The PDK used here is IHP SG13G2 with a modified .lib file: the timing, capacitance and power values were changed, while the .lef, .gds and wire RC files are unchanged. All results below are for the modified .lib, and differ from what the original PDK gives.

--- src/rtl/serial_stream_arbiter_pkg.sv ---
// Shared definitions for serial_stream_arbiter: FSM state encoding,
// default geometry constants, requester indices and the round-robin
// pick helper used by rr_arbiter2.
package serial_stream_arbiter_pkg;

  localparam int DATA_W_DEF  = 8;
  localparam int DET_LAT_DEF = 2;
  localparam int CNT_W_DEF   = 8;

  localparam logic REQ0 = 1'b0;
  localparam logic REQ1 = 1'b1;

  typedef enum logic [2:0] {
    IDLE  = 3'd0,
    LOAD  = 3'd1,
    SHIFT = 3'd2,
    FLUSH = 3'd3,
    DONE  = 3'd4
  } state_t;

  // Lone requester wins outright; on a tie the one that did not own the
  // previous frame wins.
  function automatic logic rr_pick(input logic r0, input logic r1, input logic last_owner);
    logic pick;
    if (r0 && !r1) begin
      pick = REQ0;
    end else if (r1 && !r0) begin
      pick = REQ1;
    end else begin
      pick = ~last_owner;
    end
    return pick;
  endfunction

endpackage

--- src/rtl/serial_stream_arbiter_if.sv ---
// Requester/detector link bundle for serial_stream_arbiter.
// slave  : arbiter side.  master : requesters + sequence detector side.
// Optional MATCH_IRQ_EN adds irq_clr / irq.
interface serial_stream_arbiter_if #(
  parameter int DATA_W = serial_stream_arbiter_pkg::DATA_W_DEF,
  parameter int CNT_W  = serial_stream_arbiter_pkg::CNT_W_DEF
);
  logic              req0;
  logic [DATA_W-1:0] data0;
  logic              req1;
  logic [DATA_W-1:0] data1;
  logic              det_z;
  logic              gnt0;
  logic              gnt1;
  logic              w_out;
  logic              w_valid;
  logic              det_clr;
  logic              busy;
  logic              owner;
  logic              done;
  logic [CNT_W-1:0]  match_cnt0;
  logic [CNT_W-1:0]  match_cnt1;
`ifdef MATCH_IRQ_EN
  logic              irq_clr;
  logic              irq;

  modport slave (
    input  req0, data0, req1, data1, det_z, irq_clr,
    output gnt0, gnt1, w_out, w_valid, det_clr, busy, owner, done,
           match_cnt0, match_cnt1, irq
  );
  modport master (
    output req0, data0, req1, data1, det_z, irq_clr,
    input  gnt0, gnt1, w_out, w_valid, det_clr, busy, owner, done,
           match_cnt0, match_cnt1, irq
  );
`else
  modport slave (
    input  req0, data0, req1, data1, det_z,
    output gnt0, gnt1, w_out, w_valid, det_clr, busy, owner, done,
           match_cnt0, match_cnt1
  );
  modport master (
    output req0, data0, req1, data1, det_z,
    input  gnt0, gnt1, w_out, w_valid, det_clr, busy, owner, done,
           match_cnt0, match_cnt1
  );
`endif
endinterface

--- src/rtl/serial_stream_arbiter_rr_arbiter2.sv ---
// Two-way round-robin pick. winner is combinational from the requests and
// the remembered last owner; last_owner advances only on grant_en.
// Reset leaves last_owner=1 so requester 0 takes the first tie.
module rr_arbiter2
  import serial_stream_arbiter_pkg::*;
(
  input  logic clock,
  input  logic reset,
  input  logic req0,
  input  logic req1,
  input  logic grant_en,
  output logic winner
);

  logic last_owner;

  // Combinational round-robin choice.
  always_comb begin
    winner = rr_pick(req0, req1, last_owner);
  end

  // Remember who was granted so the other side wins the next tie.
  always_ff @(posedge clock or negedge reset) begin
    if (!reset) begin
      last_owner <= REQ1;
    end else if (grant_en) begin
      last_owner <= winner;
    end
  end

endmodule

--- src/rtl/serial_stream_arbiter.sv ---
// serial_stream_arbiter: shares one serial sequence detector between two
// frame requesters. Grants round-robin, shifts the winner's frame MSB-first,
// waits DET_LAT cycles for late z pulses, credits z pulses to the owner and
// clears the detector between frames.
// Optional feature macro: MATCH_IRQ_EN (irq_clr input, sticky irq output).
module serial_stream_arbiter
  import serial_stream_arbiter_pkg::*;
#(
  parameter int DATA_W  = DATA_W_DEF,
  parameter int DET_LAT = DET_LAT_DEF,
  parameter int CNT_W   = CNT_W_DEF
) (
  input  logic                    clock,
  input  logic                    reset,
  serial_stream_arbiter_if.slave  bus
);

  localparam int BIT_W = (DATA_W > 1) ? $clog2(DATA_W) : 1;
  localparam int FL_W  = (DET_LAT > 1) ? $clog2(DET_LAT) : 1;
  localparam logic [BIT_W-1:0] BIT_LAST = BIT_W'(DATA_W - 1);
  localparam logic [FL_W-1:0]  FL_LAST  = FL_W'(DET_LAT - 1);
  localparam logic [CNT_W-1:0] CNT_MAX  = {CNT_W{1'b1}};
  localparam logic [CNT_W-1:0] CNT_ONE  = CNT_W'(1);

  state_t            state;
  logic [DATA_W-1:0] shreg;
  logic [BIT_W-1:0]  bit_cnt;
  logic [FL_W-1:0]   flush_cnt;
  logic              grant_en;
  logic              winner;
  logic              z_count;
`ifdef MATCH_IRQ_EN
  logic              frame_hit;
`endif

  // Arbitration strobe: a grant is taken only from IDLE with a request up.
  always_comb begin
    grant_en = 1'b0;
    z_count  = 1'b0;
    if (state == IDLE) begin
      grant_en = bus.req0 | bus.req1;
    end else begin
      grant_en = 1'b0;
    end
    if ((state == SHIFT) || (state == FLUSH)) begin
      z_count = bus.det_z;
    end else begin
      z_count = 1'b0;
    end
  end

  rr_arbiter2 u_rr (
    .clock    (clock),
    .reset    (reset),
    .req0     (bus.req0),
    .req1     (bus.req1),
    .grant_en (grant_en),
    .winner   (winner)
  );

  // Frame sequencer with registered outputs and owner-attributed z counters.
  always_ff @(posedge clock or negedge reset) begin
    if (!reset) begin
      state          <= IDLE;
      shreg          <= {DATA_W{1'b0}};
      bit_cnt        <= {BIT_W{1'b0}};
      flush_cnt      <= {FL_W{1'b0}};
      bus.gnt0       <= 1'b0;
      bus.gnt1       <= 1'b0;
      bus.w_out      <= 1'b0;
      bus.w_valid    <= 1'b0;
      bus.det_clr    <= 1'b1;
      bus.busy       <= 1'b0;
      bus.owner      <= REQ0;
      bus.done       <= 1'b0;
      bus.match_cnt0 <= {CNT_W{1'b0}};
      bus.match_cnt1 <= {CNT_W{1'b0}};
`ifdef MATCH_IRQ_EN
      frame_hit      <= 1'b0;
      bus.irq        <= 1'b0;
`endif
    end else begin
      bus.gnt0    <= 1'b0;
      bus.gnt1    <= 1'b0;
      bus.done    <= 1'b0;
      bus.det_clr <= 1'b0;

      case (state)
        IDLE: begin
          if (grant_en) begin
            state     <= LOAD;
            bus.gnt0  <= (winner == REQ0);
            bus.gnt1  <= (winner == REQ1);
            bus.owner <= winner;
            bus.busy  <= 1'b1;
          end else begin
            state <= IDLE;
          end
        end
        LOAD: begin
          // Winner's data is taken at the end of its grant cycle.
          if (bus.owner == REQ1) begin
            shreg     <= bus.data1;
            bus.w_out <= bus.data1[DATA_W-1];
          end else begin
            shreg     <= bus.data0;
            bus.w_out <= bus.data0[DATA_W-1];
          end
          bus.w_valid <= 1'b1;
          bit_cnt     <= {BIT_W{1'b0}};
          state       <= SHIFT;
        end
        SHIFT: begin
          shreg <= {shreg[DATA_W-2:0], 1'b0};
          if (bit_cnt == BIT_LAST) begin
            bus.w_valid <= 1'b0;
            bus.w_out   <= 1'b0;
            bit_cnt     <= {BIT_W{1'b0}};
            flush_cnt   <= {FL_W{1'b0}};
            state       <= FLUSH;
          end else begin
            bus.w_out <= shreg[DATA_W-2];
            bit_cnt   <= bit_cnt + BIT_W'(1);
            state     <= SHIFT;
          end
        end
        FLUSH: begin
          if (flush_cnt == FL_LAST) begin
            bus.done    <= 1'b1;
            bus.det_clr <= 1'b1;
            state       <= DONE;
          end else begin
            flush_cnt <= flush_cnt + FL_W'(1);
            state     <= FLUSH;
          end
        end
        DONE: begin
          bus.busy <= 1'b0;
          state    <= IDLE;
        end
        default: begin
          bus.busy    <= 1'b0;
          bus.w_valid <= 1'b0;
          bus.w_out   <= 1'b0;
          state       <= IDLE;
        end
      endcase

      // z pulses only count while this frame owns the detector.
      if (z_count) begin
        if (bus.owner == REQ1) begin
          if (bus.match_cnt1 != CNT_MAX) begin
            bus.match_cnt1 <= bus.match_cnt1 + CNT_ONE;
          end
        end else begin
          if (bus.match_cnt0 != CNT_MAX) begin
            bus.match_cnt0 <= bus.match_cnt0 + CNT_ONE;
          end
        end
      end

`ifdef MATCH_IRQ_EN
      // Per-frame hit flag feeds the sticky irq; set beats clear.
      if (state == LOAD) begin
        frame_hit <= 1'b0;
      end else if (z_count) begin
        frame_hit <= 1'b1;
      end
      if ((state == DONE) && frame_hit) begin
        bus.irq <= 1'b1;
      end else if (bus.irq_clr) begin
        bus.irq <= 1'b0;
      end
`endif
    end
  end

endmodule

--- src/flat_wrapper.sv ---
// flat-port wrapper written by rule: the top's interface ports become plain ports
module serial_stream_arbiter_flat import serial_stream_arbiter_pkg::*;
#(
  parameter int DATA_W  = DATA_W_DEF,
  parameter int DET_LAT = DET_LAT_DEF,
  parameter int CNT_W   = CNT_W_DEF
)
  (clock, reset, bus_req0, bus_data0, bus_req1, bus_data1, bus_det_z, bus_gnt0, bus_gnt1, bus_w_out, bus_w_valid, bus_det_clr, bus_busy, bus_owner, bus_done, bus_match_cnt0, bus_match_cnt1);
  serial_stream_arbiter_if #(.DATA_W(DATA_W), .CNT_W(CNT_W)) bus_i ();
  input  logic clock;
  input  logic reset;
  input wire logic [$bits(bus_i.req0)-1:0] bus_req0;
  input wire logic [$bits(bus_i.data0)-1:0] bus_data0;
  input wire logic [$bits(bus_i.req1)-1:0] bus_req1;
  input wire logic [$bits(bus_i.data1)-1:0] bus_data1;
  input wire logic [$bits(bus_i.det_z)-1:0] bus_det_z;
  output wire logic [$bits(bus_i.gnt0)-1:0] bus_gnt0;
  output wire logic [$bits(bus_i.gnt1)-1:0] bus_gnt1;
  output wire logic [$bits(bus_i.w_out)-1:0] bus_w_out;
  output wire logic [$bits(bus_i.w_valid)-1:0] bus_w_valid;
  output wire logic [$bits(bus_i.det_clr)-1:0] bus_det_clr;
  output wire logic [$bits(bus_i.busy)-1:0] bus_busy;
  output wire logic [$bits(bus_i.owner)-1:0] bus_owner;
  output wire logic [$bits(bus_i.done)-1:0] bus_done;
  output wire logic [$bits(bus_i.match_cnt0)-1:0] bus_match_cnt0;
  output wire logic [$bits(bus_i.match_cnt1)-1:0] bus_match_cnt1;
  assign bus_i.req0 = bus_req0;
  assign bus_i.data0 = bus_data0;
  assign bus_i.req1 = bus_req1;
  assign bus_i.data1 = bus_data1;
  assign bus_i.det_z = bus_det_z;
  assign bus_gnt0 = bus_i.gnt0;
  assign bus_gnt1 = bus_i.gnt1;
  assign bus_w_out = bus_i.w_out;
  assign bus_w_valid = bus_i.w_valid;
  assign bus_det_clr = bus_i.det_clr;
  assign bus_busy = bus_i.busy;
  assign bus_owner = bus_i.owner;
  assign bus_done = bus_i.done;
  assign bus_match_cnt0 = bus_i.match_cnt0;
  assign bus_match_cnt1 = bus_i.match_cnt1;
  serial_stream_arbiter #(.DATA_W(DATA_W), .DET_LAT(DET_LAT), .CNT_W(CNT_W)) u_core (.clock(clock), .reset(reset), .bus(bus_i));
endmodule
--- config.mk ---
export PLATFORM = ihp-sg13g2
export DESIGN_NAME = serial_stream_arbiter_flat
export DESIGN_NICKNAME = d
export VERILOG_FILES = /design/src/rtl/serial_stream_arbiter_pkg.sv /design/src/rtl/serial_stream_arbiter_if.sv /design/src/rtl/serial_stream_arbiter_rr_arbiter2.sv /design/src/rtl/serial_stream_arbiter.sv /design/src/flat_wrapper.sv
export SDC_FILE = /design/constraint.sdc
export NUM_CORES = 1
export LEC_CHECK = 0
export ABC_AREA = 1
export BUFFER_PORTS_ARGS = -buffer_cell sg13g2_buf_2
export CAP_MARGIN = 25
export CORE_MARGIN = 35
export CORE_UTILIZATION = 39
export CTS_BUF_LIST = sg13g2_buf_2
export DETAILED_ROUTE_END_ITERATION = 6
export LIB_FILES = /design/modified/sg13g2_stdcell_typ_1p20V_25C.lib
export PLACE_DENSITY = 0.62
export SYNTH_ARGS = -nofsm -noshare
export SYNTH_HDL_FRONTEND = slang
export SYNTH_SLANG_ARGS = --single-unit
export TNS_END_PERCENT = 1
--- constraint.sdc ---
create_clock -name clock -period 2.7 [get_ports clock]
set_clock_uncertainty 0.05 [all_clocks]
set_input_delay 0.54 -clock clock [delete_from_list [all_inputs] [get_ports clock]]
set_output_delay 0.54 -clock clock [all_outputs]
set_load 0.01 [all_outputs]
--- ihp-sg13g2_excerpts/config.mk ---
# From ihp-sg13g2/config.mk (excerpt)
# The design's config.mk overrides what is set with ?=.
export DONT_USE_CELLS += \
sg13g2_lgcp_1 \
sg13g2_sighold \
sg13g2_slgcp_1 \
sg13g2_dfrbp_2
export MIN_ROUTING_LAYER    ?= Metal2
export MAX_ROUTING_LAYER    ?= Metal5
--- ihp-sg13g2_excerpts/tech.lef ---
# From ihp-sg13g2/lef/sg13g2_tech.lef (excerpt)
LAYER Metal1
  TYPE ROUTING ;
  DIRECTION HORIZONTAL ;
  PITCH 0.42 ;
  WIDTH 0.16 ;
END Metal1
LAYER Metal2
  TYPE ROUTING ;
  DIRECTION VERTICAL ;
  PITCH 0.48 ;
  WIDTH 0.20 ;
END Metal2
LAYER Metal3
  TYPE ROUTING ;
  DIRECTION HORIZONTAL ;
  PITCH 0.42 ;
  WIDTH 0.20 ;
END Metal3
LAYER Metal4
  TYPE ROUTING ;
  DIRECTION VERTICAL ;
  PITCH 0.48 ;
  WIDTH 0.20 ;
END Metal4
LAYER Metal5
  TYPE ROUTING ;
  DIRECTION HORIZONTAL ;
  PITCH 0.42 ;
  WIDTH 0.20 ;
END Metal5
# From ihp-sg13g2/lef/sg13g2_stdcell.lef (excerpt)
SITE CoreSite
  CLASS CORE ;
  SIZE 0.48 BY 3.78 ;
END CoreSite
--- ihp-sg13g2_excerpts/setRC.tcl ---
# From ihp-sg13g2/setRC.tcl (excerpt)
# kohm/um and pF/um, for estimates until the routed wires are extracted.
set_layer_rc -layer Metal2 -resistance 2.53519E-03 -capacitance 1.69121E-04
set_layer_rc -layer Metal3 -resistance 1.54329E-03 -capacitance 1.82832E-04
set_layer_rc -layer Metal4 -resistance 6.31424E-04 -capacitance 1.66454E-04
set_layer_rc -layer Metal5 -resistance 6.84051E-04 -capacitance 8.57431E-05
set_wire_rc -signal -resistance 2.07259E-03 -capacitance 1.73072E-04
set_wire_rc -clock -resistance 2.48603E-03 -capacitance 1.44812E-04
--- ihp-sg13g2_excerpts/modified/cells.lib ---
/* modified .lib (not the original values) */
/* An excerpt, not the whole library; the values are the modified ones that the flow read. It holds,
   for a selection of cell families, the type with the most total area after synthesis of run 1.
   Some cells of the worst setup path after layout of run 1 are included. Delay tables are given for
   some arcs of that path, cut to the rows and columns near its slews and loads. Further tables are
   examples, with their first few index points only. Other cells, attributes and tables are omitted.
   */
/* /design/modified/sg13g2_stdcell_typ_1p20V_25C.lib (modified) */
library (sg13g2_stdcell_typ_1p20V_25C) {
  delay_model : table_lookup;
  capacitive_load_unit (1,pf);
  leakage_power_unit : "1pW";
  time_unit : "1ns";
  voltage_unit : "1V";
  nom_voltage : 1.2;
  power_lut_template (POWER_7x7ds1) {
    variable_1 : input_transition_time;
    variable_2 : total_output_net_capacitance;
  }
  lu_table_template (TIMING_DELAY_7x7ds1) {
    variable_1 : input_net_transition;
    variable_2 : total_output_net_capacitance;
  }
  power_lut_template (passive_POWER_7x1ds1) {
    variable_1 : input_transition_time;
  }
  cell (sg13g2_a21oi_1) {
    area : 9.072;
    cell_leakage_power : 105.319;
    pin (Y) {
      direction : "output";
      function : "!((A1*A2)+B1)";
      timing () {
        related_pin : "A1";
        timing_sense : negative_unate;
        timing_type : combinational;
        cell_rise (TIMING_DELAY_7x7ds1) {
          index_1 ("0.0186, 0.0966");
          index_2 ("0.001, 0.0234");
          values ( \
            "0.073649, 0.280564", \
            "0.114057, 0.331524" \
          );
        }
      }
    }
    pin (A1) {
      direction : "input";
      capacitance : 0.0037674;
      rise_capacitance : 0.0037324;
      fall_capacitance : 0.0038024;
    }
    pin (A2) {
      direction : "input";
      capacitance : 0.00381186;
      rise_capacitance : 0.00386977;
      fall_capacitance : 0.00375395;
    }
    pin (B1) {
      direction : "input";
      capacitance : 0.00359786;
      rise_capacitance : 0.003686;
      fall_capacitance : 0.00350974;
    }
  }
  cell (sg13g2_buf_1) {
    area : 7.2576;
    cell_leakage_power : 147.825;
    pin (X) {
      direction : "output";
      function : "A";
      timing () {
        related_pin : "A";
        timing_sense : positive_unate;
        timing_type : combinational;
        cell_rise (TIMING_DELAY_7x7ds1) {
          index_1 ("0.0966, 0.174, 0.3294");
          index_2 ("0.0234, 0.039");
          values ( \
            "0.155197, 0.20059", \
            "0.17761, 0.222917", \
            "0.210812, 0.256033" \
          );
        }
      }
    }
    pin (A) {
      direction : "input";
      capacitance : 0.00289714;
      rise_capacitance : 0.00293469;
      fall_capacitance : 0.00285958;
    }
  }
  cell (sg13g2_dfrbpq_1) {
    area : 48.9888;
    cell_leakage_power : 821.931;
    pin (Q) {
      direction : "output";
      function : "IQ";
      timing () {
        related_pin : "CLK";
        timing_sense : non_unate;
        timing_type : rising_edge;
        cell_rise (TIMING_DELAY_7x7ds1) {
          index_1 ("0.0186, 0.0966");
          index_2 ("0.001, 0.0234");
          values ( \
            "0.187574, 0.265867", \
            "0.23266, 0.311642" \
          );
        }
      }
    }
    pin (CLK) {
      direction : "input";
      capacitance : 0.00293586;
      rise_capacitance : 0.00314751;
      fall_capacitance : 0.00268893;
      internal_power () {
        rise_power (passive_POWER_7x1ds1) {
          index_1 ("0.0186, 0.0966");
          values ( \
            "0.0114887, 0.0110869" \
          );
        }
      }
    }
    pin (D) {
      direction : "input";
      capacitance : 0.0015048;
      rise_capacitance : 0.0014941;
      fall_capacitance : 0.0015155;
    }
    pin (RESET_B) {
      direction : "input";
      capacitance : 0.00539186;
      rise_capacitance : 0.00540239;
      fall_capacitance : 0.00538308;
    }
    ff (IQ,IQN) {
      clear : "RESET_B'";
      clocked_on : "CLK";
      next_state : "D";
    }
  }
  cell (sg13g2_inv_1) {
    area : 5.4432;
    cell_leakage_power : 102.695;
    pin (Y) {
      direction : "output";
      function : "!(A)";
      timing () {
        related_pin : "A";
        timing_sense : negative_unate;
        timing_type : combinational;
        cell_fall (TIMING_DELAY_7x7ds1) {
          index_1 ("0.0966, 0.174");
          index_2 ("0.001, 0.0234");
          values ( \
            "0.0646852, 0.192095", \
            "0.0821631, 0.247589" \
          );
        }
      }
    }
    pin (A) {
      direction : "input";
      capacitance : 0.00335492;
      rise_capacitance : 0.00341546;
      fall_capacitance : 0.00329438;
    }
  }
  cell (sg13g2_nand2_2) {
    area : 10.8864;
    pin (Y) {
      direction : "output";
      function : "!(A*B)";
      timing () {
        related_pin : "B";
        timing_sense : negative_unate;
        timing_type : combinational;
        cell_fall (TIMING_DELAY_7x7ds1) {
          index_1 ("0.0186, 0.0966, 0.174");
          index_2 ("0.001, 0.0468, 0.078");
          values ( \
            "0.0352168, 0.139844, 0.209661", \
            "0.0602233, 0.178661, 0.249229", \
            "0.0742626, 0.211788, 0.285554" \
          );
        }
      }
    }
    pin (A) {
      direction : "input";
      capacitance : 0.00648628;
      rise_capacitance : 0.0065937;
      fall_capacitance : 0.00637887;
    }
    pin (B) {
      direction : "input";
      capacitance : 0.00662723;
      rise_capacitance : 0.00690468;
      fall_capacitance : 0.00634978;
    }
  }
  cell (sg13g2_nand3_1) {
    area : 9.072;
    cell_leakage_power : 94.1596;
    pin (Y) {
      direction : "output";
      function : "!(A*B*C)";
      internal_power () {
        related_pin : "C";
        rise_power (POWER_7x7ds1) {
          index_1 ("0.0186, 0.0966, 0.174");
          index_2 ("0.001, 0.0234");
          values ( \
            "0.0022818, 0.00229337", \
            "0.00207582, 0.00218985", \
            "0.00213392, 0.00213513" \
          );
        }
      }
    }
    pin (A) {
      direction : "input";
      capacitance : 0.00334053;
      rise_capacitance : 0.00338226;
      fall_capacitance : 0.00329881;
    }
    pin (B) {
      direction : "input";
      capacitance : 0.00349101;
      rise_capacitance : 0.0036133;
      fall_capacitance : 0.00336872;
    }
    pin (C) {
      direction : "input";
      capacitance : 0.00345584;
      rise_capacitance : 0.00359629;
      fall_capacitance : 0.00331538;
    }
  }
  cell (sg13g2_nor2_2) {
    area : 10.8864;
    cell_leakage_power : 220.595;
    pin (Y) {
      direction : "output";
      function : "!(A+B)";
      timing () {
        related_pin : "B";
        timing_sense : negative_unate;
        timing_type : combinational;
        cell_rise (TIMING_DELAY_7x7ds1) {
          index_1 ("0.0186, 0.0966");
          index_2 ("0.001, 0.0234");
          values ( \
            "0.0406898, 0.130106", \
            "0.0675762, 0.174547" \
          );
        }
      }
    }
    pin (A) {
      direction : "input";
      capacitance : 0.00557119;
      rise_capacitance : 0.0055273;
      fall_capacitance : 0.00561508;
    }
    pin (B) {
      direction : "input";
      capacitance : 0.00538015;
      rise_capacitance : 0.00552108;
      fall_capacitance : 0.00523921;
    }
  }
  cell (sg13g2_o21ai_1) {
    area : 9.072;
    cell_leakage_power : 198.825;
    pin (Y) {
      direction : "output";
      function : "!((A1+A2)*B1)";
      timing () {
        related_pin : "A2";
        timing_sense : negative_unate;
        timing_type : combinational;
        cell_rise (TIMING_DELAY_7x7ds1) {
          index_1 ("0.0186, 0.0966, 0.174");
          index_2 ("0.001, 0.0234, 0.039, 0.0648");
          values ( \
            "0.0590686, 0.218528, 0.326973, 0.506119", \
            "0.0887764, 0.254512, 0.363313, 0.542578", \
            "0.109627, 0.289663, 0.398907, 0.578211" \
          );
        }
      }
      internal_power () {
        related_pin : "B1";
        rise_power (POWER_7x7ds1) {
          index_1 ("0.0186, 0.0966, 0.174");
          index_2 ("0.001, 0.0234");
          values ( \
            "0.00138091, 0.00179967", \
            "0.00125586, 0.00160722", \
            "0.00137676, 0.00148926" \
          );
        }
      }
    }
    pin (A1) {
      direction : "input";
      capacitance : 0.00330412;
      rise_capacitance : 0.0033949;
      fall_capacitance : 0.00321334;
    }
    pin (A2) {
      direction : "input";
      capacitance : 0.00327379;
      rise_capacitance : 0.00345699;
      fall_capacitance : 0.00309059;
    }
    pin (B1) {
      direction : "input";
      capacitance : 0.00314544;
      rise_capacitance : 0.00323363;
      fall_capacitance : 0.00305725;
    }
  }
  cell (sg13g2_xnor2_1) {
    area : 14.5152;
    cell_leakage_power : 202.558;
    pin (Y) {
      direction : "output";
      function : "!(A^B)";
      timing () {
        related_pin : "A";
        timing_sense : non_unate;
        timing_type : combinational;
        cell_rise (TIMING_DELAY_7x7ds1) {
          index_1 ("0.0186, 0.0966");
          index_2 ("0.001, 0.0234");
          values ( \
            "0.0527642, 0.180823", \
            "0.0794797, 0.212026" \
          );
        }
      }
    }
    pin (A) {
      direction : "input";
      capacitance : 0.00539692;
      rise_capacitance : 0.00542878;
      fall_capacitance : 0.00536506;
    }
    pin (B) {
      direction : "input";
      capacitance : 0.00488478;
      rise_capacitance : 0.00490523;
      fall_capacitance : 0.00486433;
    }
  }
}
The following results are with the modified .lib, not the original.
* Word-level counts from Yosys, hierarchy flattened
Index checks and enable logic that the tools add are counted.
Word-level totals: register bits after elaboration 39, input bits 21
Cells by class: $add $sub $neg 4, eq/ne operators 9, muxes and demuxes 27, bitwise operators 6, reductions and logical operators 16
Operator list (count):
- two-way mux 1 bit | 17
- adder 8 x 1 -> 8 bit, second input constant | 2
- != test 8 bit, second input constant | 2
- one-hot mux 7 bit (2 select lines) | 1
- one-hot mux 3 bit (4 select lines) | 1
- AND reduction 2 bit | 4
- two-way mux 7 bit | 1
- == test 3 x 2 -> 1 bit, second input constant | 2
- == test 3 bit, second input constant | 2
- two-way mux 3 bit | 2
- one-hot mux 1 bit (3 select lines) | 2
- one-hot mux 3 bit (2 select lines) | 1
- AND reduction 3 bit | 2
- OR reduction 3 bit | 2
- NOT 1 bit | 5
- one-hot mux 1 bit (2 select lines) | 2
- nonzero test 2 bit | 2
- adder 3 x 1 -> 3 bit, second input constant | 1
- == test 3 x 1 -> 1 bit, second input constant | 1
- zero test 3 bit | 1
- logical AND 1 bit | 2
- zero test 1 bit | 2
- != test 2 x 1 -> 1 bit, second input constant | 1
- != test 2 bit, second input constant | 1
- other kinds (3) | 3

* Logic depth before layout (Yosys ltp)
Gate-level depths: netlist of run 1.
word-level depth 7, mapped depth 9

* By module
From an unflattened synthesis of run 1, not the netlist that was laid out.
Second synthesis, totals: cell total of the unflattened synthesis 219, area, all modules 3472.7 um2
Modules (own cells, without submodules):
- serial_stream_arbiter | times used 1, cells each 209, area an instance 3333.0 um2
- rr_arbiter2 | times used 1, cells each 10, area an instance 139.7 um2

* Worst setup path before layout of run 1
Ideal clock, no wire load.
path kind in2reg, start point input port bus_det_z, end point register, netlist name u_core.bus.match_cnt1[6], setup time 157 ps, arrival 1135 ps, setup slack 1357 ps, cell stages on the path 5, path buffers 0, cells stage by stage nand3_1 -> inv_4 -> nand2_2 -> nor2_2 -> a21oi_2
On the way: word-level cells in the longest chain between the ends 2
RTL lines:
- start: declaration | line flat_wrapper.sv:16 | input wire logic [$bits(bus_i.det_z)-1:0] bus_det_z;
- two-way mux 1 bit | line serial_stream_arbiter.sv:45 | if ((state == SHIFT) || (state == FLUSH)) begin
- AND reduction 3 bit (no line)
No other way between the ends. A chain may end at the register's enable or synchronous reset.

* Worst setup path in the final report of run 1
start point register, netlist name u_core.bus.match_cnt0[1], end point register, netlist name u_core.bus.match_cnt0[2]
On the way: word-level cells in the longest chain between the ends 2
RTL lines:
- parallel branches: the longest is 2 deep, another holds adder 8 x 1 -> 8 bit
Parallel ways; which one is timed is not known.

* Cells and area after synthesis of run 1, for the excerpt's cell types
Instances and area:
- dfrbpq_1 | count 38, area 1861.6 um2
- o21ai_1 | count 31, area 281.2 um2
- nand3_1 | count 26, area 235.9 um2
- inv_1 | count 24, area 130.6 um2
- xnor2_1 | count 9, area 130.6 um2
- a21oi_1 | count 8, area 72.6 um2
- nand2_2 | count 5, area 54.4 um2
- nor2_2 | count 4, area 43.5 um2
- buf_1 | count 2, area 14.5 um2
- types not in the excerpt (12) | count 62, area 537.0 um2
- total | count 209, area 3362.0 um2

* Slew, load and delay along the final worst setup path of run 1
Extracted parasitics: loads include the wires, and delays are computed at the effective capacitance, not at the whole load.
Start of the path: path kind reg2reg, clock arrival at the launching flip-flop 0.2674 ns
Arc by arc:
- dfrbpq_1 | timing arc CLK->Q, transitions rise->rise, wire delay to the input 0.0000 ns, input transition 0.0651 ns, load capacitance 0.0228 pF, cell delay 0.2908 ns
- nand2_2 | timing arc B->Y, transitions rise->fall, wire delay to the input 0.0003 ns, input transition 0.1189 ns, load capacitance 0.0137 pF, cell delay 0.0986 ns
- nor2_2 | timing arc B->Y, transitions fall->rise, wire delay to the input 0.0002 ns, input transition 0.0706 ns, load capacitance 0.0130 pF, cell delay 0.1126 ns
- nand2_2 | timing arc A->Y, transitions rise->fall, wire delay to the input 0.0000 ns, input transition 0.0993 ns, load capacitance 0.0124 pF, cell delay 0.0835 ns
- nor2_2 | timing arc B->Y, transitions fall->rise, wire delay to the input 0.0001 ns, input transition 0.0627 ns, load capacitance 0.0198 pF, cell delay 0.1393 ns
- inv_1 | timing arc A->Y, transitions rise->fall, wire delay to the input 0.0002 ns, input transition 0.1332 ns, load capacitance 0.0035 pF, cell delay 0.0891 ns
- o21ai_1 | timing arc A2->Y, transitions fall->rise, wire delay to the input 0.0000 ns, input transition 0.0602 ns, load capacitance 0.0266 pF, cell delay 0.2602 ns
- buf_1 | timing arc A->X, transitions rise->rise, wire delay to the input 0.0002 ns, input transition 0.2895 ns, load capacitance 0.0283 pF, cell delay 0.2164 ns
- nand2_1 | timing arc A->Y, transitions rise->fall, wire delay to the input 0.0002 ns, input transition 0.1276 ns, load capacitance 0.0044 pF, cell delay 0.0804 ns
- o21ai_1 | timing arc B1->Y, transitions fall->rise, wire delay to the input 0.0000 ns, input transition 0.0577 ns, load capacitance 0.0031 pF, cell delay 0.0469 ns
End of the path: arrival 1.6863 ns, required time 2.7695 ns, setup slack 1.0832 ns

The following results are with the modified .lib, not the original.
==> summary by stage, run 1 <==
Run status
The flow ran to the end, and the final reports show no timing, DRC or antenna violations.

Final layout
0 antenna diodes ended up in the layout. The total number of nets in the final design is between 200 and 300. After routing the design area is 0.00392 mm^2. The share of the core filled with cells in the final layout is 0.487. The fraction of final layout cells sized beyond drive strength 1 is 0.256. The filler cells instantiated in the layout total between 400 and 500. The synthesis-to-finish area growth is 16.7%.

Die
The effective utilization at floorplan is 0.417. The overall die width is roughly 160 um. The boundary pin count is 45. In this run the vertical extent of the chip is roughly 160 um. The die area is between 0.02 and 0.03 mm^2. The number of core rows is 23. The placeable core region is roughly 0.008 mm^2. The design received a total of 0 well taps at floorplan.

Yosys
The sequential share of the synthesized area is 0.554. The post-synthesis register bit count is 38. The synthesized area is between 0.003 and 0.004 mm^2. After technology mapping, the gate count stands at around 210. In the synthesized netlist, the cells that appear most often are sg13g2_dfrbpq_1, sg13g2_o21ai_1, sg13g2_nand2_1. The total nets after synthesis is between 200 and 250. Among all cell types in the netlist, the one instantiated most often is sg13g2_dfrbpq_1. For this run, the number of Yosys warnings is 1. Of all cell types, the one taking the most synthesized area is sg13g2_dfrbpq_1. After synthesis, the netlist uses 21 different library cells. In this run the mean area of a mapped cell was between 15 and 20 um^2. For this run, the leading register cell type out of synthesis is sg13g2_dfrbpq_1. After synthesis, the cell types taking the most area are sg13g2_dfrbpq_1, sg13g2_o21ai_1, sg13g2_nand3_1. The portion of synthesized cell area occupied by the leading cell type is 0.554.

Timing
Of the available clock period, the critical path in the final layout requires 0.599. The setup violation total in the final timing report is 0. For this run, the top clock speed supported by timing is about 0.62 GHz. The max-slew violation count is 0. The number of max-fanout violations in the final report is 0. For the pin with the worst max-slew slack, the measured transition is roughly 0.33 ns.

Setup repair after global routing left no endpoint under its margin. The count of endpoints failing hold in the final timing report is 0. The routed design could run at a clock period as short as ~1.6 ns.

Headroom to the max-slew limit came out at 0.868. The total negative slack is 0 ns.

Clock network
In this run, post-CTS hold repair placed 0 buffers. CTS placed an instance of sg13g2_buf_2 at the clock tree root. The clock net sink count is 38. Clock-pin slew was measured on the worst setup and hold paths at 0.07 ns. The clock tree from TritonCTS is built. The number of gates resized after CTS is 0. Buffers added to address setup during post-CTS repair amount to 0.

The clock latency on the worst-skew pair is about 0.27 ns. The H-tree generated during clock tree synthesis spans 3 levels. The number of buffers added by the clock tree synthesis step is 9. No sink is reached through more buffers than the 2 on the longest clock path.

Place
Summed over all nets, the half-perimeter wirelength after detailed placement is approximately 5.2 mm. In this run the cell area measured after placement is about 0.0038 mm^2. The port buffer count is 44. Routability-driven placement finished with a final weighted congestion of between 0.5 and 0.6.

Global routing
The overall overflow remaining after global route is 0. The total global-route track usage is 0.0342. The largest net degree at the start of global routing is 9. The number of antenna violations at the first check in global routing was 0. The via count of the first global-routing pass is ~1600. The wire length of the first global-routing pass is 9.96 mm.

Worst setup path
Along the worst path, the maximum fanout reaches 6. At the worst endpoint, the arrival time is ~1.7 ns. The critical path in this run is classified as flip-flop to flip-flop. STA puts the critical path data required time at 2.77 ns. The sort of element at the end of the critical path is a flip-flop.

The worst setup path is launched from a flip-flop.

Routing
The initial DRC count is 83. The routed length per placed instance is between 20 and 25 um. After detailed routing, the number of remaining DRC violations is 0.

The ratio of routed vias to standard cells is around 5.4. The number of nets with antenna violations after detailed routing is 0. The number of iterations in the first detailed-routing pass is 4. The routed layout has ~1500 vias. The final layout contains routed wiring with a total length of between 6 and 7 mm.

Pwr
Dividing total power by cell area gives a power density of around 490 mW/mm^2. The maximum vdd drop is 4.33 mV. Summed over all cells, the static leakage comes to about 270 nW.

The final total power is between 1.5 and 2 mW.

Flow run
Across the run, the number of max-cap violations was 0.

Min path
The worst hold path belongs to the class flip-flop to flip-flop.
[registers in the layout, summed over array words and instances (netlist names)]
| register | count |
|---|---|
| u_core.bit_cnt | 3 |
| u_core.bus.busy | 1 |
| u_core.bus.det_clr | 1 |
| u_core.bus.done | 1 |
| u_core.bus.gnt0 | 1 |
| u_core.bus.gnt1 | 1 |
| u_core.bus.match_cnt0 | 8 |
| u_core.bus.match_cnt1 | 8 |
| u_core.bus.owner | 1 |
| u_core.bus.w_out | 1 |
| u_core.bus.w_valid | 1 |
| u_core.flush_cnt | 1 |
| u_core.shreg | 7 |
| u_core.state | 2 |
| u_core.u_rr.last_owner | 1 |
[critical path, stage by stage, from the launching register on]
cell	delay, ns
sg13g2_dfrbpq_1	0.29
sg13g2_nand2_2	0.10
sg13g2_nor2_2	0.11
sg13g2_nand2_2	0.08
sg13g2_nor2_2	0.14
sg13g2_inv_1	0.09
sg13g2_o21ai_1	0.26
sg13g2_buf_1	0.22
sg13g2_nand2_1	0.08
sg13g2_o21ai_1	0.05
[through the flow]
stage / hold slack [ns] / std cells / worst slack, ns
2_1_floorplan: 0.267 / 209 / 1.36
3_3_place_gp: 0.285 / 262 / 1.11
4_1_cts: 0.309 / 273 / 1.06
3_5_place_dp: 0.287 / 262 / 1.07
5_1_grt: 0.338 / 273 / 0.859
6_report: 0.303 / 273 / 1.08
[layout by cell type, fill, tap and decap left out]
cell and count:
sg13g2_inv_1 24, sg13g2_nand3_1 26, sg13g2_dfrbpq_1 38, sg13g2_xor2_1 2, sg13g2_buf_2 55, sg13g2_nand2_2 5
sg13g2_o21ai_1 31, sg13g2_nor3_2 1, sg13g2_inv_4 2, sg13g2_buf_1 12, sg13g2_nor2b_1 3, sg13g2_inv_2 2
sg13g2_nor2_1 4, sg13g2_nand2_1 27, sg13g2_nand2b_1 15, sg13g2_a21oi_2 1, sg13g2_xnor2_1 9, sg13g2_nand4_1 3
sg13g2_a21oi_1 8, sg13g2_nor2_2 4, sg13g2_a22oi_1 1
[worst paths after layout]
path / endpoint / startpoint / slack (ns) / depth (start not counted)
hold / removal: u_core.flush_cnt$_DFFE_PN0P_ / u_core.flush_cnt$_DFFE_PN0P_ / 0.30 / 2
max in group asynchronous: u_core.shreg[5]$_DFFE_PN0P_ / reset / 1.55 / 3
setup / recovery: u_core.bus.match_cnt0[2]$_DFFE_PN0P_ / u_core.bus.match_cnt0[1]$_DFFE_PN0P_ / 1.08 / 9
setup reg to reg: u_core.bus.match_cnt0[2]$_DFFE_PN0P_ / u_core.bus.match_cnt0[1]$_DFFE_PN0P_ / 1.08 / 9
hold reg to reg: u_core.flush_cnt$_DFFE_PN0P_ / u_core.flush_cnt$_DFFE_PN0P_ / 0.30 / 2
min in group asynchronous: u_core.bus.match_cnt1[0]$_DFFE_PN0P_ / reset / 0.46 / 1
[kinds of logic (layout without fill, tap and decap cells)]
family,after synthesis,count (layout),share of synthesized area
XOR/XNOR,11,11,0.0475
flip-flops,38,38,0.554
buffers and inverters,31,95,0.0567
AO/OA/AOI/OAI,41,41,0.113
AND/OR/NAND/NOR,88,88,0.229
[routing by layer]
metal	wire length, um	global-route usage	up-vias
Metal4	93	0	0
Metal5	0	0	-
Metal2	3380	0.0805	624
Metal1	-	-	840
Metal3	3060	0.0586	20
[layout make-up]
type                            instances  area (um^2)  share of cell area
Sequential cell                        38         1860               0.474
Multi-Input combinational cell        140         1310               0.334
Timing Repair Buffer                   56          486               0.124
Inverter                               28          167              0.0425
Clock buffer                           11         99.8              0.0254
[report_power, final]
group	switching, mW	internal, mW	total, mW
registers	0.0951	1.06	1.15
clock network	0.130	0.0924	0.222
logic	0.331	0.218	0.549
total	0.556	1.37	1.92
(Power assumes the default switching activity.)
==> run 2: changes to the inputs <==
--- a/config.mk
+++ b/config.mk
@@ -5,7 +5,7 @@
 export SDC_FILE = /design/constraint.sdc
 export NUM_CORES = 1
 export LEC_CHECK = 0
-export ABC_AREA = 1
+export ABC_AREA = 0
 export BUFFER_PORTS_ARGS = -buffer_cell sg13g2_buf_2
 export CAP_MARGIN = 25
 export CORE_MARGIN = 35
==> constraint.sdc (replaced) <==
create_clock -name clock -period 1.51 [get_ports clock]
set_clock_uncertainty 0.05 [all_clocks]
set_input_delay 0.302 -clock clock [delete_from_list [all_inputs] [get_ports clock]]
set_output_delay 0.302 -clock clock [all_outputs]
set_load 0.01 [all_outputs]
The following results are with the modified .lib, not the original.
==> run 2 against run 1 <==
Compared with the run above:
- synthesized area is 5.3% higher
- maximum frequency is 18% higher
- critical path depth is 4 lower
- worst setup slack worse by 0.95 ns
- global-route usage is 0.25 points higher
- die area is 3.0% higher
- power is 97% higher
- combinational power is 120% higher
- critical endpoint is now u_core.bus.match_cnt1[3]$_DFFE_PN0P_
- largest power group unchanged
==> summary by stage, run 2 <==
Routing
Wire segments on Metal4 add up to roughly 34 um in the final route. The routed layout has around 1700 vias. The number of nets with antenna violations after detailed routing is 0. The routed length on Metal3 is between 3 and 4 mm.

In this run, the number of DRC markers left after iteration 0 of detailed routing was 53. The number of iterations in the first detailed-routing pass is 4. The wire length on Metal2 is a little under 4 mm. The routed length per placed instance is about 26 um.

In the routed design, unresolved DRC markers number 0. The total detailed-routing wirelength is ~7.2 mm. The highest routing layer actually used is Metal4.

In the routed layout, each cell is associated on average with a via count of ~6.

Timing
Derived from the worst setup path, the maximum achievable clock frequency is ~0.73 GHz. The number of max-fanout violations in the final report is 0. The final setup slack of the worst path is around 0.13 ns. The relative slew slack is 0.847. The shortest clock period the worst path allows after layout is roughly 1.4 ns. Setup repair after global routing left no endpoint under its margin. The count of endpoints failing hold in the final timing report is 0. The setup violation total in the final timing report is 0. Of the available clock period, the critical path in the final layout requires 0.911.

At the pin with the least slew margin, the transition time is about 0.38 ns. The total negative slack is 0 ns. The max-slew violation count is 0.

Die
The placeable core region is between 0.008 and 0.009 mm^2. The number of core rows is 24. Measured along the x axis, the die boundary spans roughly 170 um. 45 I/O pins were placed.

The chip height is roughly 170 um. The die covers about 0.027 mm^2. The effective utilization at floorplan is 0.411. Tap insertion was completed with 0 tapcells.

Yosys
Of the post-synthesis cell area, the dominant cell type holds 0.526. By count the netlist is led by sg13g2_dfrbpq_1, sg13g2_o21ai_1, sg13g2_a21oi_1, sg13g2_a22oi_1, sg13g2_nor2_1. Counting every net in the synthesized netlist gives ~230. After synthesis, the mean cell area works out to between 15 and 20 um^2.

For this run, the leading register cell type out of synthesis is sg13g2_dfrbpq_1. The most common cell in the synthesized netlist is sg13g2_dfrbpq_1. Yosys attributes the largest share of cell area to sg13g2_dfrbpq_1, sg13g2_mux2_1, sg13g2_a22oi_1. The number of instances in the synthesized netlist is just over 200.

For this run, the number of Yosys warnings is 1. Synthesis instantiated 23 different standard cells from the library. The synthesized area is 0.00354 mm^2.

The sequential share of the synthesized area is 0.526. The post-synthesis register bit count is 38. The cell type with the highest aggregate area in the netlist is sg13g2_dfrbpq_1.

Clock network
The number of gates resized after CTS is 0. CTS built an H-tree with a depth of 3. The clock net in this run drives a total of 38 sinks. TritonCTS built the clock tree.

The clock passes through at most 2 buffers. CTS placed an instance of sg13g2_buf_2 at the clock tree root. Once the clock tree was built, the setup fixing pass inserted 0 buffers. The number of hold buffers added after CTS was 0. The number of buffers added by the clock tree synthesis step is 9.

Clock latency on the worst-skew pair, taken at its later pin, is between 0.2 and 0.3 ns. Clock-pin slew was measured on the worst setup and hold paths at about 0.060 ns.

Global routing
The total global-route track usage is 0.0367. The number of antenna violations at the first check in global routing is 0. The via count of the first global-routing pass was between 1500 and 2000. The wire length of the first global-routing pass is 11.1 mm. For this run the aggregate overflow at the end of global routing stands at 0. Entering global routing, the biggest net connects 9 pins.

Min path
The kind of path behind the tightest hold check is input pin to flip-flop. In this run the most critical hold path is launched from bus_req1. The worst hold path passes through 2 cells. The capture endpoint of the worst hold path is u_core.bus.gnt1$_DFF_PN0_.

Place
OpenSTA, run right after detailed placement, puts the worst setup slack at 0.0963 ns. Once placement finished, the instance area stood at 0.00405 mm^2. The congestion estimate from routability-driven global placement came to 0.492. The wire-length estimate of the detail-placed layout is approximately 5.8 mm. The port buffer count is 44.

Worst setup path
In this run the critical register-to-register path is captured at u_core.bus.match_cnt1[3]$_DFFE_PN0P_. In this run the worst setup path begins at u_core.bus.done$_DFF_PN0_. The arrival time of data at the critical path endpoint is between 1 and 1.5 ns.

The setup check on the worst reg-to-reg path leaves a slack of approximately 0.13 ns. The highest fanout seen on the critical path is 6. The required time of the worst setup path is about 1.6 ns.

The critical path in this run is classified as flip-flop to flip-flop. The worst register-to-register path begins at u_core.bus.done$_DFF_PN0_. Counting cells, the worst reg-to-reg path comes to 5. The worst setup path is launched from a flip-flop. The sort of element at the end of the critical path is a flip-flop.

Final layout
The library cells used most frequently in the layout, excluding fill and tap cells, are sg13g2_buf_2, sg13g2_dfrbpq_1, sg13g2_o21ai_1. The net count of the finished layout is 298. The largest registers in the layout are u_core.bus.match_cnt0 x8, u_core.bus.match_cnt1 x8, u_core.shreg x7. The finished cells cover just over 0.004 mm^2. The number of antenna diodes in the final layout is 0.

The most common library cell in the layout ignoring fill and taps is sg13g2_buf_2. The synthesis-to-finish area growth is 17.2%. The fraction of final layout cells sized beyond drive strength 1 is 0.220.

Run status
The flow ran to the end, and the final reports show no timing, DRC or antenna violations.

Pwr
The final total power is 3.79 mW. For this design the ratio of total power to cell area is 913 mW/mm^2. The leakage power of the design is 286 nW. VDD sags by at most about 6.3 mV.

Flow run
Across the run, the number of max-cap violations was 0.
run 2: cell count changes in the layout (fill, tap and decap cells not counted), sizes merged, moves of 7 or more:
cell / before / now
nand2: 32 / 8
nand3: 26 / 5
a22oi: 1 / 17
mux2: 0 / 15
inv: 28 / 15
o21ai: 31 / 19
nand2b: 15 / 4
and2: 0 / 10
buf: 67 / 77
nor2: 8 / 17
a21oi: 9 / 17
xnor2: 9 / 1
a21o: 0 / 7
run 2: per-stage QoR:
step,instances,hold WS [ns],util
global placement,266,0.305,0.470
finish,277,0.200,0.481
CTS,277,0.185,0.481
global route,277,0.170,0.481
floorplan,207,0.282,-
detailed placement,266,0.315,0.470
run 2: cells by family after synthesis:
logic type      synth area share
xor+xnor                 0.00410
flops                      0.526
buf+inv                   0.0395
mux                       0.0769
simple gates               0.184
compound gates             0.169
run 2: per-layer routing:
layer | vias up | track usage
Metal5 | - | 0
Metal4 | 0 | 0
Metal3 | 11 | 0.0612
Metal2 | 735 | 0.0886
Metal1 | 904 | -
run 2: worst max-delay path by stage:
stage	end	slack, ns
floorplan	u_core.bus.match_cnt0[6]$_DFFE_PN0P_	0.12
global route	u_core.bus.match_cnt1[3]$_DFFE_PN0P_	0.02
global placement	u_core.bus.match_cnt1[3]$_DFFE_PN0P_	0.13
CTS	u_core.bus.match_cnt1[3]$_DFFE_PN0P_	0.13
detailed placement	u_core.bus.match_cnt1[3]$_DFFE_PN0P_	0.1
finish	u_core.bus.match_cnt1[3]$_DFFE_PN0P_	0.13
run 2: where the power goes:
part	internal [mW]	switching, mW
Sequential	1.93	0.246
Clock	0.165	0.234
Combinational	0.579	0.637
Total	2.67	1.12
run 2: layout make-up:
class	count	area (um^2)
clock buffer	11	99.8
multi-input combinational	147	1540
inverter	15	81.6
fill	536	4470
sequential	38	1860
timing repair buffer	66	566
run 2: critical path: stages (launching register included):
cell,delay [ns]
sg13g2_dfrbpq_1,0.28
sg13g2_nand3b_1,0.14
sg13g2_buf_2,0.13
sg13g2_nor3_1,0.23
sg13g2_and2_1,0.21
sg13g2_mux2_1,0.20
==> run 3: changes to the inputs <==
--- a/config.mk
+++ b/config.mk
@@ -9,11 +9,12 @@
 export BUFFER_PORTS_ARGS = -buffer_cell sg13g2_buf_2
 export CAP_MARGIN = 25
 export CORE_MARGIN = 35
-export CORE_UTILIZATION = 39
+export CORE_UTILIZATION = 40
 export CTS_BUF_LIST = sg13g2_buf_2
+export CTS_CLUSTER_SIZE = 8
 export DETAILED_ROUTE_END_ITERATION = 6
 export LIB_FILES = /design/modified/sg13g2_stdcell_typ_1p20V_25C.lib
-export PLACE_DENSITY = 0.62
+export PLACE_DENSITY_LB_ADDON = 0.1
 export SYNTH_ARGS = -nofsm -noshare
 export SYNTH_HDL_FRONTEND = slang
 export SYNTH_SLANG_ARGS = --single-unit
The following results are with the modified .lib, not the original.
==> run 3 against run 2 <==
Compared with the run above:
- critical path depth down 1
- sequential power about the same
- worst setup slack worse by 0.10 ns
- combinational power about the same
- clock power down 2%
- via count down 0.36%
- wire length down 0.62%
- critical path type unchanged
- critical endpoint is now u_core.bus.match_cnt0[2]$_DFFE_PN0P_
- largest power group unchanged
- highest routed layer is now Metal5
==> summary by stage, run 3 (synthesis results as in run 2) <==
Run status
The flow ran to the end, and the final reports show no timing, DRC or antenna violations.

Final layout
The synthesis-to-finish area growth is 17.4%. Counting the fill cells in the layout gives 512. The total number of nets in the final design is ~300. The number of non-filler instances in the completed layout is ~280.

Leaving out fill and tap cells, the most frequent cells in the layout are sg13g2_buf_2, sg13g2_dfrbpq_1, sg13g2_o21ai_1. In the final layout, the registers with the most flip-flops are u_core.bus.match_cnt0 x8, u_core.bus.match_cnt1 x8, u_core.shreg x7. The most common library cell in the layout ignoring fill and taps is sg13g2_buf_2.

The post-route cell area is about 0.0042 mm^2. The fraction of final layout cells sized beyond drive strength 1 is 0.224. The count of antenna diodes in the layout is 0.

Place
Detailed placement ended at an HPWL of 5.71 mm. Port buffering added between 40 and 50 buffers. Counting tap cells, the placed design contains a total of 266 instances. The global placement routability congestion is roughly 0.5.

The placed instances occupy a cell area of between 0.004 and 0.005 mm^2.

Timing
The number of max-fanout violations in the final report came to 0. For the pin with the worst max-slew slack, the measured transition is approximately 0.43 ns. The setup violation total in the final timing report is 0. The post-route clock period utilization is 0.979. The top achievable clock speed is between 0.6 and 0.7 GHz. The worst path in the final design needs a cycle of between 1 and 1.5 ns, including I/O delays and setup. The max-slew violation count was 0. The count of endpoints failing hold in the final timing report was 0. Setup repair after global routing could not meet its margin everywhere. The worst pin sits at a relative slew slack of 0.827.

Routing
For this block, the via count after detailed routing is 1644. For this run, design rule violations remaining after detail routing come to 0. The routed length per placed instance is ~26 um. The initial DRC count is between 70 and 80. The count of nets left with antenna violations once routing finished came out at 0. Before antenna repair, the detailed router went through 4 iterations. The total detailed-routing wirelength is a little over 7 mm. In the routed layout, each cell is associated on average with a via count of just under 6.

Worst setup path
The endpoint of the most critical register-to-register path is u_core.bus.match_cnt0[2]$_DFFE_PN0P_. At the worst endpoint, the required time is between 1.5 and 2 ns. The category of the worst setup path launch point is a flip-flop. Walking the worst path, the cells encountered are nand3b_1, nor2_1, and3_1, mux2_1. For flop-to-flop paths, the worst setup slack is between 0.03 and 0.04 ns. STA classifies the critical path endpoint as a flip-flop. The maximum cell stage delay along the critical path is 0.30 ns. The arrival time of data at the critical path endpoint is around 1.6 ns.

Of all nets on the critical path, the largest fanout is 8. For this design, the slowest cell found on the critical path is sg13g2_dfrbpq_1. The worst register-to-register path has a depth of 4. Together, buffers and inverters on the worst path number 0.

The cell family contributing the most delay on the critical path is simple AND/OR/NAND/NOR gates. The startpoint identified for the worst register-to-register timing path is u_core.bus.done$_DFF_PN0_. The critical path in this run is classified as flip-flop to flip-flop.

Global routing
The number of antenna violations at the first check in global routing came to 0. The via count of the first global-routing pass was 1659. For this run the aggregate overflow at the end of global routing stands at 0. The largest net degree at the start of global routing is 9. The wire length of the first global-routing pass is roughly 11 mm.

For this run, the total global-route usage over all layers was measured as 0.0369.

Die
45 I/O pins were placed. The floorplan step defined a die boundary enclosing 0.0269 mm^2. The tap cell count is 0.

For this configuration, the core starts out at a cell density of 0.417. The overall die width is 164 um. The chip height is 164 um. The placeable core region is 0.00849 mm^2. The number of core rows is 24.

Clock network
CTS placed an instance of sg13g2_buf_2 at the clock tree root. The number of gates resized after CTS was 0. The clock edge transition at the registers on the reported setup and hold paths is approximately 0.07 ns. The clock net sink count is 38.

The maximum buffer depth of the clock tree is 2. Counting the buffers created by CTS gives 9. In this run, post-CTS hold repair placed 0 buffers. The clock tree from TritonCTS is built. The H-tree generated during clock tree synthesis spans 3 levels. The count of buffers added by post-CTS timing repair for setup is 0. The clock reaches the later pin of the worst-skew pair after 0.27 ns.

Min path
Counting instances, the worst hold path has a depth of 2. The hold path startpoint is bus_req1. For hold timing, the worst endpoint is u_core.bus.gnt1$_DFF_PN0_. The min-delay analysis places its worst path in the category input pin to flip-flop.

Pwr
The combinational power share is 0.319. The part of the total power dissipated in sequential elements is 0.577. The switching power is 1.12 mW. The leakage power of the design is 281 nW. Of the total power, the clock network draws 0.104. Cell internal power was estimated by the tool at around 2.7 mW. The power density normalized to cell area is around 910 mW/mm^2. Of the total power, the share spent switching nets is 0.295. IR analysis of the VDD net gives a maximum drop of between 10 and 15 mV.

Flow run
The max-cap violation count is 0.
==> run 3: cell types whose count changed in the layout (fill, tap and decap cells not counted) <==
cell,change
sg13g2_buf_4,+1
sg13g2_buf_1,-1
==> run 3: through the flow <==
stage               setup WS, ns  hold WS (ns)   util  power, mW  setup TNS [ns]
floorplan                  0.117         0.282      -       2.95               0
global placement          0.0706         0.302  0.478       3.44               0
detailed placement        0.0291         0.306  0.478       3.45               0
CTS                       0.0353         0.158  0.490       3.83               0
global route             -0.0683         0.136  0.490       4.04          -0.474
finish                    0.0312         0.177  0.490       3.79               0
==> run 3: metal layers <==
layer / vias up / GRT usage / routed length, um / share of wire
Metal5: - / 0 / 32 / 0.0045
Metal4: 3 / 0 / 84 / 0.012
Metal3: 17 / 0.0612 / 3110 / 0.43
Metal2: 723 / 0.0892 / 3960 / 0.55
Metal1: 901 / - / - / -
==> run 3: layout make-up <==
type | instances | area [um^2] | area share
inverters | 15 | 81.6 | 0.0196
repair buffers | 66 | 573 | 0.138
clock buffers | 11 | 99.8 | 0.0240
multi-input cells | 147 | 1540 | 0.371
flip-flops and latches | 38 | 1860 | 0.448
==> run 3: worst register-to-register path: cells and delay by family, from the launching register on <==
kind             cells  stage delay (ns)
AND/OR/NAND/NOR      3             0.78
multiplexers         1             0.20
flip-flops           1             0.30
==> run 3: power groups by stage <==
stage	Combinational [mW]	Sequential [mW]	Clock, mW
6_report	1.21	2.19	0.392
5_1_grt	1.36	2.23	0.444
4_1_cts	1.23	2.19	0.408
3_5_place_dp	1.23	2.22	0
3_3_place_gp	1.23	2.21	0
2_1_floorplan	0.767	2.19	0
==> run 3: how the worst max path moves through the flow <==
stage | start | endpoint | cells past startpoint
4_1_cts | u_core.bus.done$_DFF_PN0_ | u_core.bus.match_cnt0[2]$_DFFE_PN0P_ | 4
6_report | u_core.bus.done$_DFF_PN0_ | u_core.bus.match_cnt0[2]$_DFFE_PN0P_ | 4
3_3_place_gp | bus_det_z | u_core.bus.match_cnt0[2]$_DFFE_PN0P_ | 5
3_5_place_dp | bus_det_z | u_core.bus.match_cnt0[2]$_DFFE_PN0P_ | 5
5_1_grt | u_core.state[0]$_DFF_PN0_ | u_core.shreg[5]$_DFFE_PN0P_ | 4
2_1_floorplan | u_core.bus.done$_DFF_PN0_ | u_core.bus.match_cnt0[6]$_DFFE_PN0P_ | 5
